`config.mk`:
```
export PLATFORM = ihp-sg13g2
export DESIGN_NAME = key_conditioner
export DESIGN_NICKNAME = d
export VERILOG_FILES = /design/src/rtl/key_cond_pkg.sv /design/src/rtl/key_debounce_fsm.sv /design/src/rtl/key_conditioner.sv
export SDC_FILE = /design/constraint.sdc
export NUM_CORES = 1
export LEC_CHECK = 0
export BUFFER_PORTS_ARGS = -buffer_cell sg13g2_buf_2
export CAP_MARGIN = 15
export CORE_MARGIN = 20
export CORE_UTILIZATION = 53
export DETAILED_ROUTE_END_ITERATION = 10
export GPL_TIMING_DRIVEN = 0
export HOLD_SLACK_MARGIN = 0.12
export PLACE_DENSITY = 0.83
export SLEW_MARGIN = 20
export SYNTH_ARGS = -nofsm -noshare
export SYNTH_HDL_FRONTEND = slang
export SYNTH_HIERARCHICAL = 1
export SYNTH_SLANG_ARGS = --single-unit
```
`constraint.sdc`:
```
create_clock -name max10_clk1_50 -period 1.19 [get_ports max10_clk1_50]
set_input_delay 0.238 -clock max10_clk1_50 [delete_from_list [all_inputs] [get_ports max10_clk1_50]]
set_output_delay 0.238 -clock max10_clk1_50 [all_outputs]
set_load 0.02 [all_outputs]
```
`src/rtl/key_cond_pkg.sv`:
```
// Shared types and default 50 MHz timing constants for the pushbutton conditioner.
package key_cond_pkg;

    typedef enum logic [1:0] {
        RELEASED,
        PRESS_WAIT,
        PRESSED,
        RELEASE_WAIT
    } key_state_t;

    localparam int DEF_DB_CYCLES     = 500000;    // 10 ms at 50 MHz
    localparam int DEF_REPEAT_DELAY  = 25000000;  // 500 ms
    localparam int DEF_REPEAT_PERIOD = 5000000;   // 100 ms

    function automatic int max_int(input int a, input int b);
        return (a > b) ? a : b;
    endfunction

endpackage

```
`src/rtl/key_debounce_fsm.sv`:
```
// Single-key synchronizer, debounce FSM, press/release pulses and 8-bit press counter.
// Auto-repeat while held is built only when KEY_REPEAT_EN is defined.
module key_debounce_fsm
    import key_cond_pkg::*;
#(
    parameter int DB_CYCLES = DEF_DB_CYCLES
`ifdef KEY_REPEAT_EN
    ,
    parameter int REPEAT_DELAY  = DEF_REPEAT_DELAY,
    parameter int REPEAT_PERIOD = DEF_REPEAT_PERIOD
`endif
) (
    input  logic       clk,
    input  logic       rst_n,
    input  logic       key_n,
    output logic       key_level,
    output logic       key_press,
    output logic       key_release,
    output logic [7:0] press_count
);

`ifdef KEY_REPEAT_EN
    localparam int MAX_CYC = max_int(DB_CYCLES, max_int(REPEAT_DELAY, REPEAT_PERIOD));
`else
    localparam int MAX_CYC = DB_CYCLES;
`endif
    localparam int CW = $clog2(MAX_CYC);
    localparam logic [CW-1:0] DB_LAST = CW'(DB_CYCLES - 1);
`ifdef KEY_REPEAT_EN
    localparam logic [CW-1:0] DELAY_LAST  = CW'(REPEAT_DELAY - 1);
    localparam logic [CW-1:0] PERIOD_LAST = CW'(REPEAT_PERIOD - 1);
`endif

    logic [1:0]    sync_q, sync_d;
    key_state_t    state_q, state_d;
    logic [CW-1:0] cnt_q, cnt_d;
    logic          level_q, level_d;
    logic          press_q, press_d;
    logic          release_q, release_d;
    logic [7:0]    count_q, count_d;
    logic          s;
`ifdef KEY_REPEAT_EN
    logic [CW-1:0] rpt_cnt_q, rpt_cnt_d;
    logic          rpt_first_q, rpt_first_d;
`endif

    // s is the metastability-filtered copy; 0 means the button is down
    assign s = sync_q[1];

    always_comb begin
        sync_d    = {sync_q[0], key_n};
        state_d   = state_q;
        cnt_d     = cnt_q;
        level_d   = level_q;
        press_d   = 1'b0;
        release_d = 1'b0;
        count_d   = count_q;
`ifdef KEY_REPEAT_EN
        rpt_cnt_d   = rpt_cnt_q;
        rpt_first_d = rpt_first_q;
`endif
        case (state_q)
            RELEASED: begin
                if (!s) begin
                    state_d = PRESS_WAIT;
                    cnt_d   = '0;
                end
            end
            PRESS_WAIT: begin
                if (s) begin
                    state_d = RELEASED;
                    cnt_d   = '0;
                end else if (cnt_q == DB_LAST) begin
                    state_d = PRESSED;
                    cnt_d   = '0;
                    level_d = 1'b1;
                    press_d = 1'b1;
                    count_d = count_q + 8'd1;
`ifdef KEY_REPEAT_EN
                    rpt_cnt_d   = '0;
                    rpt_first_d = 1'b1;
`endif
                end else begin
                    cnt_d = cnt_q + 1'b1;
                end
            end
            PRESSED: begin
                if (s) begin
                    state_d = RELEASE_WAIT;
                    cnt_d   = '0;
`ifdef KEY_REPEAT_EN
                    rpt_cnt_d = '0;
`endif
                end else begin
`ifdef KEY_REPEAT_EN
                    // first repeat waits the long delay, later ones the short period
                    if (rpt_cnt_q == (rpt_first_q ? DELAY_LAST : PERIOD_LAST)) begin
                        rpt_cnt_d   = '0;
                        rpt_first_d = 1'b0;
                        press_d     = 1'b1;
                        count_d     = count_q + 8'd1;
                    end else begin
                        rpt_cnt_d = rpt_cnt_q + 1'b1;
                    end
`endif
                end
            end
            RELEASE_WAIT: begin
                if (!s) begin
                    // bounce back: level never dropped, so no new press is reported
                    state_d = PRESSED;
                    cnt_d   = '0;
`ifdef KEY_REPEAT_EN
                    rpt_cnt_d   = '0;
                    rpt_first_d = 1'b0;
`endif
                end else if (cnt_q == DB_LAST) begin
                    state_d   = RELEASED;
                    cnt_d     = '0;
                    level_d   = 1'b0;
                    release_d = 1'b1;
                end else begin
                    cnt_d = cnt_q + 1'b1;
                end
            end
            default: begin
                state_d = RELEASED;
                cnt_d   = '0;
            end
        endcase
    end

    always_ff @(posedge clk or negedge rst_n) begin
        if (!rst_n) begin
            sync_q    <= 2'b11;
            state_q   <= RELEASED;
            cnt_q     <= '0;
            level_q   <= 1'b0;
            press_q   <= 1'b0;
            release_q <= 1'b0;
            count_q   <= '0;
`ifdef KEY_REPEAT_EN
            rpt_cnt_q   <= '0;
            rpt_first_q <= 1'b1;
`endif
        end else begin
            sync_q    <= sync_d;
            state_q   <= state_d;
            cnt_q     <= cnt_d;
            level_q   <= level_d;
            press_q   <= press_d;
            release_q <= release_d;
            count_q   <= count_d;
`ifdef KEY_REPEAT_EN
            rpt_cnt_q   <= rpt_cnt_d;
            rpt_first_q <= rpt_first_d;
`endif
        end
    end

    assign key_level   = level_q;
    assign key_press   = press_q;
    assign key_release = release_q;
    assign press_count = count_q;

endmodule

```
`src/rtl/key_conditioner.sv`:
```
// Conditions the raw active-low pushbutton vector: one independent debouncer per key.
// Define KEY_REPEAT_EN to add auto-repeat press pulses while a key is held.
module key_conditioner
    import key_cond_pkg::*;
#(
    parameter int NUM_KEYS      = 2,
    parameter int DB_CYCLES     = DEF_DB_CYCLES,
    parameter int REPEAT_DELAY  = DEF_REPEAT_DELAY,
    parameter int REPEAT_PERIOD = DEF_REPEAT_PERIOD
) (
    input  logic                  max10_clk1_50,
    input  logic                  reset_n,
    input  logic [NUM_KEYS-1:0]   key_n,
    output logic [NUM_KEYS-1:0]   key_level,
    output logic [NUM_KEYS-1:0]   key_press,
    output logic [NUM_KEYS-1:0]   key_release,
    output logic [8*NUM_KEYS-1:0] press_count
);

    // REPEAT_* are validated even when repeat is compiled out so a bad override is still caught
    if (DB_CYCLES < 2 || REPEAT_DELAY < 1 || REPEAT_PERIOD < 1) begin : g_bad_params
        $error("key_conditioner: illegal timing parameters");
    end

    for (genvar i = 0; i < NUM_KEYS; i++) begin : g_key
        key_debounce_fsm #(
            .DB_CYCLES     (DB_CYCLES)
`ifdef KEY_REPEAT_EN
            ,
            .REPEAT_DELAY  (REPEAT_DELAY),
            .REPEAT_PERIOD (REPEAT_PERIOD)
`endif
        ) u_fsm (
            .clk         (max10_clk1_50),
            .rst_n       (reset_n),
            .key_n       (key_n[i]),
            .key_level   (key_level[i]),
            .key_press   (key_press[i]),
            .key_release (key_release[i]),
            .press_count (press_count[8*i +: 8])
        );
    end

endmodule

```
==> Implementation_results.wiki, run 1 <==
{| class="wikitable"
! Metric !! Value
|-
| Run status || finished with violations
|-
| Violated checks || fanout limit, setup timing
|-
| Maximum single-stage delay on the critical path || 0.21 ns
|-
| Die area || 21600 um^2
|-
| Antenna viol nets, final || 0
|-
| Core outline area || 10900 um^2
|-
| Post-synth top area cell || sg13g2_dfrbpq_1
|-
| Endpoint class of the critical path || flip-flop
|-
| Synth Register Bits || 68
|-
| Slowest cell on crit path || sg13g2_nand4_1
|-
| Fraction of layout cells with a size suffix above 1 || 0.276
|-
| Unrepaired setup endpoints after global routing || yes
|-
| Portion of total power attributed to the clock network || 0.341
|-
| Sw Pwr || 774 uW
|-
| Portion of total power attributed to sequential cells || 0.627
|-
| Routed length on Metal2 || 7.24 mm
|-
| Max transition margin || 0.899
|-
| Placed wire-length estimate after detailed placement || 7.06 mm
|-
| Drt total wl || 12.4 mm
|-
| Total vias in the final route || 3026
|-
| Power density cells || 632 nW/um^2
|-
| Maximum capacitance violations || 0
|-
| Placer congestion estimate || 0.483
|-
| Required time reported for the critical path endpoint || 1.40 ns
|-
| Total of endpoints with negative setup slack in the final report || 21
|-
| Antenna violations before repair || 0
|-
| Post-synthesis cell count || 335
|-
| Fin worst setup slack || -0.0955 ns
|-
| Largest net degree at the start of global routing || 17
|-
| Global-route usage over all layers || 0.0707
|-
| Router iterations before antenna repair || 4
|-
| Worst min path class || reg -> reg
|-
| Part of the power in combinational logic || 0.032
|-
| Number of warnings issued by yosys || 5
|-
| Worst setup path class || reg -> reg
|-
| Cell area after synthesis || 6070 um^2
|-
| Die H || 147 um
|-
| IO Pins || 26
|-
| Die Span X || 147 um
|-
| Number of failing hold endpoints at the final stage || 0
|-
| Fillcell total || 416
|-
| CTS buffer count || 17
|-
| Detailed Route Iter0 Violations || 255
|-
| Maximum vdd ir drop || 0.00688 V
|-
| Amount of wire on Metal3 after detailed routing || 4.31 mm
|-
| # placed instances || 380
|-
| GR Util Metal3 || 0.0950
|-
| Transition time at the pin with the least slew margin || 0.253 ns
|-
| Clock tree from TritonCTS || done
|-
| Worst Hold Margin || 0.198 ns
|-
| Area growth from synthesis to layout || 30.0%
|-
| Final critical delay including setup and external delays || 1.29 ns
|-
| Share of the clock period used by the worst path || 1.08
|-
| Port Buffers || 25
|-
| Metal2 global-route usage || 0.200
|-
| Distinct cells, synth || 33
|-
| Worst-path clk slew || 0.03 ns
|-
| Data arrival time of the critical path || 1.49 ns
|-
| Final Net Count || 476
|-
| Nets in the synthesized netlist || 339
|-
| DRC violations left || 0
|-
| Via count of the first global-routing pass || 2781
|-
| Global routing Metal4 resource utilization || 0.000856
|-
| Worst slack at placement || -0.268 ns
|-
| Clk Latency, worst-skew pair || 0.33 ns
|-
| First-pass GRT wire length || 17.4 mm
|-
| Routed length on Metal4 || 753 um
|-
| Starting density of the core || 0.558
|-
| Clock sink count || 68
|-
| Layer carrying the most global-route usage || Metal2
|-
| Achievable frequency || 778 MHz
|-
| Clk_skew || 0.00476 ns
|-
| Sequential fraction of the synthesis area || 0.549
|-
| Buffer depth of the longest clock path || 2
|-
| Number of max-fanout violations in the final report || 1
|-
| Top cell type's share of synthesized area || 0.549
|-
| # diodes || 0
|-
| Synthesized area per cell || 18.1 um^2
|-
| CP startpoint kind || flip-flop
|-
| Number of slew-limit violations in the final report || 0
|-
| List of cells traversed by the critical path || or2_1 -> nor4_2 -> nand4_1 -> buf_4 -> buf_8 -> nor3_2 -> xor2_1
|-
| Switching fraction of total power || 0.155
|-
| Via/cell ratio || 6.28
|-
| Internal power component || 4210 uW
|-
| Largest fanout on the critical path || 3
|-
| H-tree Lvls || 4
|-
| Root buffer cell || sg13g2_buf_4
|-
| Rows || 27
|-
| Leak Pwr || 0.254 uW
|-
| Tap Cells || 0
|-
| Aggregate global routing overflow || 0
|-
| Average routed wire per standard cell || 25.6 um
|-
| Number of standard cells in the final layout excluding fillers || 482
|-
| Synth top area cells || sg13g2_dfrbpq_1 55%, sg13g2_xor2_1 7.7%, sg13g2_o21ai_1 4.0%
|}
[logic make-up (layout without fill, tap and decap cells)]
kind of cell | after synthesis | count (layout) | synth area share
xor gates and xnor gates | 45 | 45 | 0.108
and+or+nand+nor | 157 | 157 | 0.248
AOI/OAI and AO/OA | 37 | 37 | 0.0580
buffers and inverters | 27 | 174 | 0.0341
muxes | 1 | 1 | 0.00329
DFF | 68 | 68 | 0.549
[synthesized netlist by cell type, drive strengths merged]
master / n
nand3b: 7
nor2: 32
nor3: 13
and4: 5
dfrbpq: 68
or2: 6
nand2: 25
a22oi: 1
and2: 10
nand2b: 9
xor2: 32
buf: 9
o21ai: 27
a221oi: 1
nand3: 21
mux2: 1
xnor2: 13
a21oi: 7
nand4: 14
nor2b: 2
inv: 18
and3: 5
nor4: 8
a21o: 1
[through the flow]
stage	total power [uW]	setup TNS, ns	utilization	area, um^2
CTS	4960	-0.305	0.680	7400
global placement	3250	-7.27	0.579	6300
floorplan	3200	0	-	6070
detailed placement	3270	-5.31	0.592	6440
finish	4990	-0.793	0.726	7890
global route	5120	-3.05	0.726	7890
[critical path, delay by kind of cell (launching register included)]
kind                      cells  cell delay, ns
and+or+nand+nor               4            0.62
buffers and inverters         2            0.23
DFF                           1            0.20
xor gates and xnor gates      1            0.11
[final timing paths]
kind,start,to,slack [ns],depth (start not counted)
max,g_key[1].u_fsm/cnt_q[7],g_key[1].u_fsm/press_count[4],-0.1,7
min,g_key[1].u_fsm/sync_q[0],g_key[1].u_fsm/sync_q[1],0.20,0
max reg2reg,g_key[1].u_fsm/cnt_q[7],g_key[1].u_fsm/press_count[4],-0.1,7
min reg2reg,g_key[1].u_fsm/sync_q[0],g_key[1].u_fsm/sync_q[1],0.20,0
max in group asynchronous,reset_n,g_key[0].u_fsm/press_count[5],0.37,5
min in group asynchronous,reset_n,g_key[1].u_fsm/cnt_q[5],0.37,3
[placed cells by master, fill, tap and decap left out, types with 2 or more instances in the layout]
cell type	n
sg13g2_or2_1	6
sg13g2_a21oi_1	5
sg13g2_nor3_1	5
sg13g2_xnor2_1	13
sg13g2_nor2_1	22
sg13g2_buf_1	73
sg13g2_nor2_2	10
sg13g2_nor4_2	8
sg13g2_and4_1	4
sg13g2_nand2_1	22
sg13g2_inv_1	30
sg13g2_nand3b_1	7
sg13g2_nor3_2	8
sg13g2_and2_1	9
sg13g2_and3_1	3
sg13g2_a21oi_2	2
sg13g2_nand2b_1	9
sg13g2_nand4_1	14
sg13g2_buf_4	9
sg13g2_dlygate4sd3_1	2
sg13g2_nand2_2	3
sg13g2_xor2_1	32
sg13g2_dfrbpq_2	27
sg13g2_buf_2	35
sg13g2_buf_8	21
sg13g2_buf_16	4
sg13g2_and3_2	2
sg13g2_nand3_1	21
sg13g2_o21ai_1	27
sg13g2_dfrbpq_1	41
[sequential cells by signal (all words and copies together), names as in the netlist]
name,count
g_key.u_fsm/key_level,2
g_key.u_fsm/key_release,2
g_key.u_fsm/sync_q,4
g_key.u_fsm/press_count,16
g_key.u_fsm/cnt_q,38
g_key.u_fsm/state_q,4
g_key.u_fsm/key_press,2
[layout make-up]
type / count / area, um^2 / share of cell area
Inverter: 18 / 98.0 / 0.0124
Multi-Input combinational cell: 240 / 2660 / 0.337
Clock inverter: 12 / 65.3 / 0.00828
Sequential cell: 68 / 3380 / 0.428
Clock buffer: 17 / 392 / 0.0497
Buffer: 6 / 78.0 / 0.00989
Timing Repair Buffer: 121 / 1220 / 0.154
[repair_timing]
| item | CTS | global route |
|---|---|---|
| hold endpoints to repair | 2 | 0 |
| hold buffers | 2 | 0 |
| gates resized for setup | 40 | 45 |
| setup buffers | 37 | 42 |
| cloned | 0 | 0 |
| pin swaps | 23 | 48 |
| setup endpoints to repair | 48 | 52 |
[power by group through the flow]
stage          clock network, uW  logic (uW)  registers [uW]
3_3_place_gp                   0        96.3            3150
4_1_cts                     1700         134            3120
6_report                    1700         159            3130
5_1_grt                     1830         173            3120
3_5_place_dp                   0         114            3150
2_1_floorplan                  0        52.8            3150
[layer usage]
layer / vias to the layer above / share of wire
Metal3: 137 / 0.35
Metal2: 1391 / 0.59
Metal4: 4 / 0.061
Metal1: 1494 / -
Metal5: - / 0.0038
(Power assumes the default switching activity.)
==> inputs of run 2 (changes only) <==
- BUFFER_PORTS_ARGS: -buffer_cell sg13g2_buf_2 -> unset
- CORE_UTILIZATION: 53 -> 56
- DONT_BUFFER_PORTS: unset -> 1
- PLACE_DENSITY: 0.83 -> 0.84
==> run 2 against run 1 <==
Net effect: the run still ends with fanout limit, setup timing unresolved; maximum frequency shrank 3.3%; combinational power shrank 30%; total power shrank 1.0%; global-route usage shrank 0.26 points; non-clock buffer count shrank 60; core utilization shrank 0.17 points; wire length shrank 6.4%; critical path depth grew 1; cell count shrank 12%; clock power is essentially flat; hold slack lost 0.19 ns.
==> Implementation_results.wiki, run 2 (synthesized netlist as in run 1, its figures left out) <==
{| class="wikitable"
! Metric !! Value
|-
| Post-Place Cell Area || 6130 um^2 (was 6440 um^2)
|-
| Via/cell ratio || 6.71 (was 6.28)
|-
| Maximum vdd ir drop || 0.00811 V (was 0.00688 V)
|-
| Largest net degree at the start of global routing || 69 (was 17)
|-
| Starting density of the core || 0.596 (was 0.558)
|-
| Largest register by flop count || g_key.u_fsm/cnt_q (unchanged)
|-
| Achievable frequency || 752 MHz (was 778 MHz)
|-
| Fin worst setup slack || -0.139 ns (was -0.0955 ns)
|-
| Worst setup path class || reg -> reg (unchanged)
|-
| Die area || 20800 um^2 (was 21600 um^2)
|-
| Die H || 144 um (was 147 um)
|-
| Antenna violations before repair || 0 (unchanged)
|-
| Detailed Route Iter0 Violations || 278 (was 255)
|-
| Unrepaired setup endpoints after global routing || yes (unchanged)
|-
| Endpoint class of the critical path || flip-flop (unchanged)
|-
| Clk_skew || 0.00510 ns (was 0.00476 ns)
|-
| Clk Latency, worst-skew pair || 0.33 ns (about the same)
|-
| Leak Pwr || 0.235 uW (was 0.254 uW)
|-
| Total of endpoints with negative setup slack in the final report || 17 (was 21)
|-
| Number of slew-limit violations in the final report || 0 (unchanged)
|-
| CTS buffer count || 17 (unchanged)
|-
| Final Net Count || 416 (was 476)
|-
| Worst slack at placement || -0.277 ns (was -0.268 ns)
|-
| Port Buffers || 0 (was 25)
|-
| Number of flip-flops in the largest register || 38 (unchanged)
|-
| Share of the clock period used by the worst path || 1.12 (was 1.08)
|-
| Final critical delay including setup and external delays || 1.33 ns (was 1.29 ns)
|-
| Fraction of layout cells with a size suffix above 1 || 0.246 (was 0.276)
|-
| # diodes || 0 (unchanged)
|-
| Largest fanout on the critical path || 8 (was 3)
|-
| Worst min path class || in -> async (was reg -> reg)
|-
| First-pass GRT wire length || 16.3 mm (was 17.4 mm)
|-
| Core outline area || 10200 um^2 (was 10900 um^2)
|-
| Buffer depth of the longest clock path || 2 (unchanged)
|-
| Drt total wl || 11.6 mm (was 12.4 mm)
|-
| Transition time at the pin with the least slew margin || 0.280 ns (was 0.253 ns)
|-
| Startpoint of the most critical register-to-register path || g_key[1].u_fsm/cnt_q[15] (was g_key[1].u_fsm/cnt_q[7])
|-
| Die Span X || 144 um (was 147 um)
|-
| Number of max-fanout violations in the final report || 1 (unchanged)
|-
| Total vias in the final route || 2832 (was 3026)
|-
| Post-Layout Inst Area || 7380 um^2 (was 7890 um^2)
|-
| Worst Hold Margin || 0.00565 ns (was 0.198 ns)
|-
| Run status || finished with violations (unchanged)
|-
| Number of failing hold endpoints at the final stage || 0 (unchanged)
|-
| Antenna viol nets, final || 0 (unchanged)
|-
| Number of buffers added to fix hold violations after cts || 2 (unchanged)
|-
| Via count of the first global-routing pass || 2600 (was 2781)
|-
| Aggregate global routing overflow || 0 (unchanged)
|-
| CP startpoint kind || flip-flop (unchanged)
|-
| Launch point of the worst path || g_key[1].u_fsm/cnt_q[15] (was g_key[1].u_fsm/cnt_q[7])
|-
| Maximum capacitance violations || 0 (unchanged)
|-
| Rows || 26 (was 27)
|-
| Clock tree from TritonCTS || done (unchanged)
|-
| Most frequent cells in the layout || 41 x sg13g2_dfrbpq_1, 41 x sg13g2_buf_1, 32 x sg13g2_xor2_1 (was 73 x sg13g2_buf_1, 41 x sg13g2_dfrbpq_1, 35 x sg13g2_buf_2)
|-
| Placed wire-length estimate after detailed placement || 6.17 mm (was 7.06 mm)
|-
| Power density cells || 669 nW/um^2 (was 632 nW/um^2)
|-
| Worst-path clk slew || 0.03 ns (about the same)
|-
| Root buffer cell || sg13g2_buf_4 (unchanged)
|-
| Tap Cells || 0 (unchanged)
|-
| Final core utilization || 0.724 (was 0.726)
|-
| DRC violations left || 0 (unchanged)
|-
| Data arrival time of the critical path || 1.53 ns (was 1.49 ns)
|-
| IO Pins || 26 (unchanged)
|-
| Required time reported for the critical path endpoint || 1.40 ns (about the same)
|-
| Placer congestion estimate || 0.491 (was 0.483)
|-
| Area growth from synthesis to layout || 21.5% (was 30.0%)
|-
| Clock sink count || 68 (unchanged)
|-
| H-tree Lvls || 4 (unchanged)
|-
| Max transition margin || 0.888 (was 0.899)
|-
| Global-route usage over all layers || 0.0680 (was 0.0707)
|-
| Violated checks || fanout limit, setup timing (unchanged)
|-
| Average routed wire per standard cell || 27.4 um (was 25.6 um)
|-
| Router iterations before antenna repair || 4 (unchanged)
|}
==> run 2: routing by layer <==
metal | track usage | part of all wire | routed length (um)
Metal4 | 0 | 0.061 | 710
Metal2 | 0.189 | 0.58 | 6690
Metal5 | 0 | 0 | 0
Metal3 | 0.0946 | 0.36 | 4150
==> run 2: final timing paths <==
check	endpoint	slack, ns	cells after the start
setup reg to reg	g_key[1].u_fsm/press_count[0]	-0.14	8
setup / recovery	g_key[1].u_fsm/press_count[0]	-0.14	8
hold / removal	g_key[1].u_fsm/sync_q[1]	0.006	0
max in group asynchronous	g_key[1].u_fsm/cnt_q[8]	1.13	0
min in group max10_clk1_50	g_key[0].u_fsm/sync_q[1]	0.20	0
hold reg to reg	g_key[0].u_fsm/sync_q[1]	0.20	0
==> run 2: area by class of cell <==
cell class	count	area (um^2)
Buffer	8	96.2
Clock buffer	17	392
Clock inverter	12	65.3
Fill cell	400	2810
Inverter	18	98.0
Multi-Input combinational cell	240	2670
Sequential cell	68	3380
Timing Repair Buffer	59	679
==> run 2: what timing repair did <==
item                                    CTS  global route
pin swaps                                26            34
endpoints found under the setup margin   49            48
setup buffers                            28            29
gates resized for setup                  34            41
hold endpoints to repair                 70            68
==> run 2: through the flow <==
step | cells | setup TNS (ns) | power, uW
global route | 422 | -3.04 | 5050
finish | 422 | -1.20 | 4940
CTS | 401 | -0.278 | 4920
detailed placement | 343 | -4.92 | 3230
floorplan | 335 | 0 | 3200
global placement | 335 | -1.29 | 3220
==> run 2: worst max-delay path: stages (launching register included) <==
cell and delay [ns]:
sg13g2_dfrbpq_2 0.19, sg13g2_nand3_1 0.13, sg13g2_nor4_2 0.20, sg13g2_nand4_1 0.22, sg13g2_buf_4 0.14, sg13g2_buf_8 0.08
sg13g2_buf_16 0.07, sg13g2_nor2b_2 0.07, sg13g2_xor2_1 0.11
==> run 2: report_power, final <==
group | total (uW) | switching [uW] | internal (uW)
combinational | 111 | 65.2 | 45.4
clock | 1700 | 655 | 1040
sequential | 3130 | 13.8 | 3110
==> inputs of run 3 (changes only) <==
- ABC_AREA: unset -> 1
- CORE_MARGIN: 20 -> 24
- CORE_UTILIZATION: 56 -> 55
- PLACE_DENSITY: 0.84 -> 0.83
==> run 3 against run 2 <==
Net effect: the run still ends with fanout limit, setup timing unresolved; clock power about the same; core utilization down 0.75 points; count of clock-buffer cells in the layout did not move; hold slack about the same; first-iteration DRC count down 27%; synthesized cell count up 9.0%; sequential power grew 8.0%; critical endpoint is now g_key[1].u_fsm/cnt_q[18]; largest cell class unchanged.
==> Implementation_results.wiki, run 3 <==
{| class="wikitable"
! Metric !! Value
|-
| First-pass GRT wire length || 15.7 mm (was 16.3 mm)
|-
| # placed instances || 366 (was 343)
|-
| Number of standard cells in the final layout excluding fillers || 465 (was 422)
|-
| Internal power component || 4700 uW (was 4200 uW)
|-
| Worst min path class || in -> async (unchanged)
|-
| Largest net degree at the start of global routing || 69 (unchanged)
|-
| IO Pins || 26 (unchanged)
|-
| Worst setup path class || reg -> reg (unchanged)
|-
| Slowest cell on crit path || sg13g2_dfrbpq_2 (was sg13g2_nand4_1)
|-
| Clk Latency, worst-skew pair || 0.34 ns (was 0.33 ns)
|-
| Leading cell types by count after synthesis || 68 x sg13g2_dfrbpq_1, 68 x sg13g2_inv_1, 51 x sg13g2_nor2_1, 46 x sg13g2_nand2_1, 23 x sg13g2_nand3_1 (was 68 x sg13g2_dfrbpq_1, 32 x sg13g2_xor2_1, 30 x sg13g2_nor2_1, 27 x sg13g2_o21ai_1, 25 x sg13g2_nand2_1)
|-
| Nets in the synthesized netlist || 369 (was 339)
|-
| Die area || 22700 um^2 (was 20800 um^2)
|-
| Antenna violations before repair || 0 (unchanged)
|-
| Routed length on Metal2 || 6.28 mm (was 6.69 mm)
|-
| Endpoint class of the critical path || flip-flop (unchanged)
|-
| Final critical delay including setup and external delays || 1.30 ns (was 1.33 ns)
|-
| Synthesized area per cell || 15.9 um^2 (was 18.1 um^2)
|-
| Clk_skew || 0.00848 ns (was 0.00510 ns)
|-
| Rows || 26 (unchanged)
|-
| Worst Hold Margin || 0.00527 ns (was 0.00565 ns)
|-
| Via count of the first global-routing pass || 2502 (was 2600)
|-
| Worst slack at placement || -0.377 ns (was -0.277 ns)
|-
| Cell area after synthesis || 5790 um^2 (was 6070 um^2)
|-
| Die Span X || 151 um (was 144 um)
|-
| Overall Power || 6040 uW (was 4940 uW)
|-
| Routed length on Metal4 || 811 um (was 710 um)
|-
| Number of warnings issued by yosys || 5 (unchanged)
|-
| Worst-path clk slew || 0.03 ns (about the same)
|-
| Most frequent standard cell in the layout excluding fill and tap cells || sg13g2_inv_1
|-
| Largest register by flop count || g_key.u_fsm/cnt_q (unchanged)
|-
| Total of endpoints with negative setup slack in the final report || 21 (was 17)
|-
| Clock tree from TritonCTS || done (unchanged)
|-
| Achievable frequency || 768 MHz (was 752 MHz)
|-
| Run status || finished with violations (unchanged)
|-
| Largest delay contributor family on the critical path || simple AND/OR/NAND/NOR gates (unchanged)
|-
| Distinct cells, synth || 23 (was 33)
|-
| Number of buffers added to fix hold violations after cts || 2 (unchanged)
|-
| Die H || 151 um (was 144 um)
|-
| Startpoint of the most critical register-to-register path || g_key[1].u_fsm/cnt_q[0] (was g_key[1].u_fsm/cnt_q[15])
|-
| Transition time at the pin with the least slew margin || 0.203 ns (was 0.280 ns)
|-
| CP startpoint kind || flip-flop (unchanged)
|-
| Unrepaired setup endpoints after global routing || yes (unchanged)
|-
| Port Buffers || 0 (unchanged)
|-
| Maximum vdd ir drop || 0.0103 V (was 0.00811 V)
|-
| Core outline area || 10000 um^2 (was 10200 um^2)
|-
| Area growth from synthesis to layout || 24.4% (was 21.5%)
|-
| Global-route usage over all layers || 0.0626 (was 0.0680)
|-
| Fin worst setup slack || -0.112 ns (was -0.139 ns)
|-
| Number of flip-flops in the largest register || 38 (unchanged)
|-
| Data arrival time of the critical path || 1.53 ns (about the same)
|-
| Sequential fraction of the synthesis area || 0.576 (was 0.549)
|-
| Share of the clock period used by the worst path || 1.09 (was 1.12)
|-
| Placed wire-length estimate after detailed placement || 6.10 mm (was 6.17 mm)
|-
| Tap Cells || 0 (unchanged)
|-
| DRC violations left || 0 (unchanged)
|-
| Sw Pwr || 1340 uW (was 734 uW)
|-
| Maximum capacitance violations || 0 (unchanged)
|-
| CTS buffer count || 17 (unchanged)
|-
| Synth Register Bits || 68 (unchanged)
|-
| Router iterations before antenna repair || 4 (unchanged)
|-
| Root buffer cell || sg13g2_buf_4 (unchanged)
|-
| Fraction of layout cells with a size suffix above 1 || 0.297 (was 0.246)
|-
| Largest fanout on the critical path || 4 (was 8)
|-
| Most instantiated flip-flop cell in the synthesis netlist || sg13g2_dfrbpq_1 (unchanged)
|-
| Post-synth top area cell || sg13g2_dfrbpq_1 (unchanged)
|-
| Buffer depth of the longest clock path || 2 (unchanged)
|-
| Most frequent cells in the layout || 62 x sg13g2_inv_1, 56 x sg13g2_buf_1, 46 x sg13g2_dfrbpq_1 (was 41 x sg13g2_dfrbpq_1, 41 x sg13g2_buf_1, 32 x sg13g2_xor2_1)
|-
| Power density cells || 839 nW/um^2 (was 669 nW/um^2)
|-
| Drt total wl || 11.2 mm (was 11.6 mm)
|-
| Top cell type's share of synthesized area || 0.576 (was 0.549)
|-
| Post-synthesis cell count || 365 (was 335)
|-
| H-tree Lvls || 4 (unchanged)
|-
| Portion of total power attributed to sequential cells || 0.559 (was 0.634)
|-
| Average routed wire per standard cell || 24.0 um (was 27.4 um)
|-
| Switching fraction of total power || 0.222 (was 0.149)
|-
| R2r endpoint || g_key[1].u_fsm/cnt_q[18] (was g_key[1].u_fsm/press_count[0])
|-
| Detailed Route Iter0 Violations || 202 (was 278)
|-
| Number of slew-limit violations in the final report || 0 (unchanged)
|-
| Fillcell total || 422 (was 400)
|-
| Synth top area cells || sg13g2_dfrbpq_1 58%, sg13g2_inv_1 6.4%, sg13g2_nor2_1 6.4% (was sg13g2_dfrbpq_1 55%, sg13g2_xor2_1 7.7%, sg13g2_o21ai_1 4.0%)
|-
| Leak Pwr || 0.227 uW (was 0.235 uW)
|-
| Path depth of the worst reg2reg path || 10 (was 8)
|-
| Violated checks || fanout limit, setup timing (unchanged)
|-
| Total vias in the final route || 2889 (was 2832)
|-
| Portion of total power attributed to the clock network || 0.280 (was 0.344)
|-
| Starting density of the core || 0.576 (was 0.596)
|-
| Antenna viol nets, final || 0 (unchanged)
|-
| Minimum setup slack among reg-to-reg paths || -0.11 ns (was -0.14 ns)
|-
| Aggregate global routing overflow || 0 (unchanged)
|-
| Via/cell ratio || 6.21 (was 6.71)
|-
| Part of the power in combinational logic || 0.161 (was 0.022)
|-
| Placer congestion estimate || 0.462 (was 0.491)
|-
| Amount of wire on Metal3 after detailed routing || 4.07 mm (was 4.15 mm)
|-
| Max transition margin || 0.919 (was 0.888)
|-
| # diodes || 0 (unchanged)
|-
| Clock sink count || 68 (unchanged)
|-
| Count of buffering cells on the critical path with inverters included || 1 (was 3)
|-
| List of cells traversed by the critical path || nand2_2 -> nor3_2 -> nand3_1 -> nor3_2 -> nand3_1 -> nor3_2 -> buf_2 -> nand3_1 -> nand2_1 -> nor2_1 (was nand3_1 -> nor4_2 -> nand4_1 -> buf_4 -> buf_8 -> buf_16 -> nor2b_2 -> xor2_1)
|-
| Final Net Count || 459 (was 416)
|-
| Number of failing hold endpoints at the final stage || 0 (unchanged)
|-
| Maximum single-stage delay on the critical path || 0.19 ns (was 0.22 ns)
|-
| Required time reported for the critical path endpoint || 1.41 ns (was 1.40 ns)
|-
| Number of max-fanout violations in the final report || 1 (unchanged)
|}
[run 3: stage by stage]
stage	cell area, um^2	TNS, ns	utilization
5_1_grt	7200	-3.79	0.717
2_1_floorplan	5790	-0.560	-
3_3_place_gp	5790	-4.19	0.576
3_5_place_dp	5800	-5.61	0.577
6_report	7200	-1.10	0.717
4_1_cts	6770	-0.842	0.674
[run 3: what timing repair did]
item                                    4_1_cts  5_1_grt
pin swaps                                    24       42
endpoints found under the setup margin       38       50
setup buffers                                44       31
endpoints found under the hold margin        70       68
resized for setup                            42       66
[run 3: kinds of logic after synthesis]
family | Yosys count | share of synthesized area
AND/OR/NAND/NOR | 178 | 0.265
XOR/XNOR | 15 | 0.0376
buffers and inverters | 69 | 0.0652
flip-flops | 68 | 0.576
AO/OA/AOI/OAI | 35 | 0.0564
[run 3: final cells by class]
class	instances	area (um^2)	share of cell area
Sequential cell	68	3370	0.468
Multi-Input combinational cell	228	2340	0.325
Timing Repair Buffer	71	611	0.0849
Inverter	69	421	0.0585
Clock buffer	17	392	0.0544
Clock inverter	12	65.3	0.00907
[run 3: power groups by stage]
| stage | Clock, uW | Combinational [uW] | Sequential, uW |
|---|---|---|---|
| 2_1_floorplan | 0 | 500 | 3370 |
| 3_3_place_gp | 0 | 631 | 3370 |
| 3_5_place_dp | 0 | 657 | 3380 |
| 4_1_cts | 1710 | 776 | 3360 |
| 5_1_grt | 1830 | 1080 | 3380 |
| 6_report | 1690 | 975 | 3380 |
[run 3: worst max-delay path by stage]
stage	startpoint	end	slack (ns)	cells after the start
floorplan	g_key[1].u_fsm/cnt_q[1]	g_key[1].u_fsm/cnt_q[16]	-0.11	9
global placement	g_key[1].u_fsm/cnt_q[1]	g_key[1].u_fsm/cnt_q[17]	-0.32	8
CTS	g_key[1].u_fsm/cnt_q[2]	g_key[1].u_fsm/cnt_q[18]	-0.14	10
finish	g_key[1].u_fsm/cnt_q[0]	g_key[1].u_fsm/cnt_q[18]	-0.11	10
detailed placement	g_key[1].u_fsm/cnt_q[1]	g_key[1].u_fsm/cnt_q[17]	-0.38	8
global route	g_key[1].u_fsm/cnt_q[6]	g_key[1].u_fsm/cnt_q[18]	-0.23	10
[run 3: per-layer routing]
layer	vias to the layer above	GRT usage	share of wire
Metal5	-	0	0
Metal4	0	0.00288	0.073
Metal3	135	0.0869	0.36
Metal2	1338	0.171	0.56
Metal1	1416	-	-
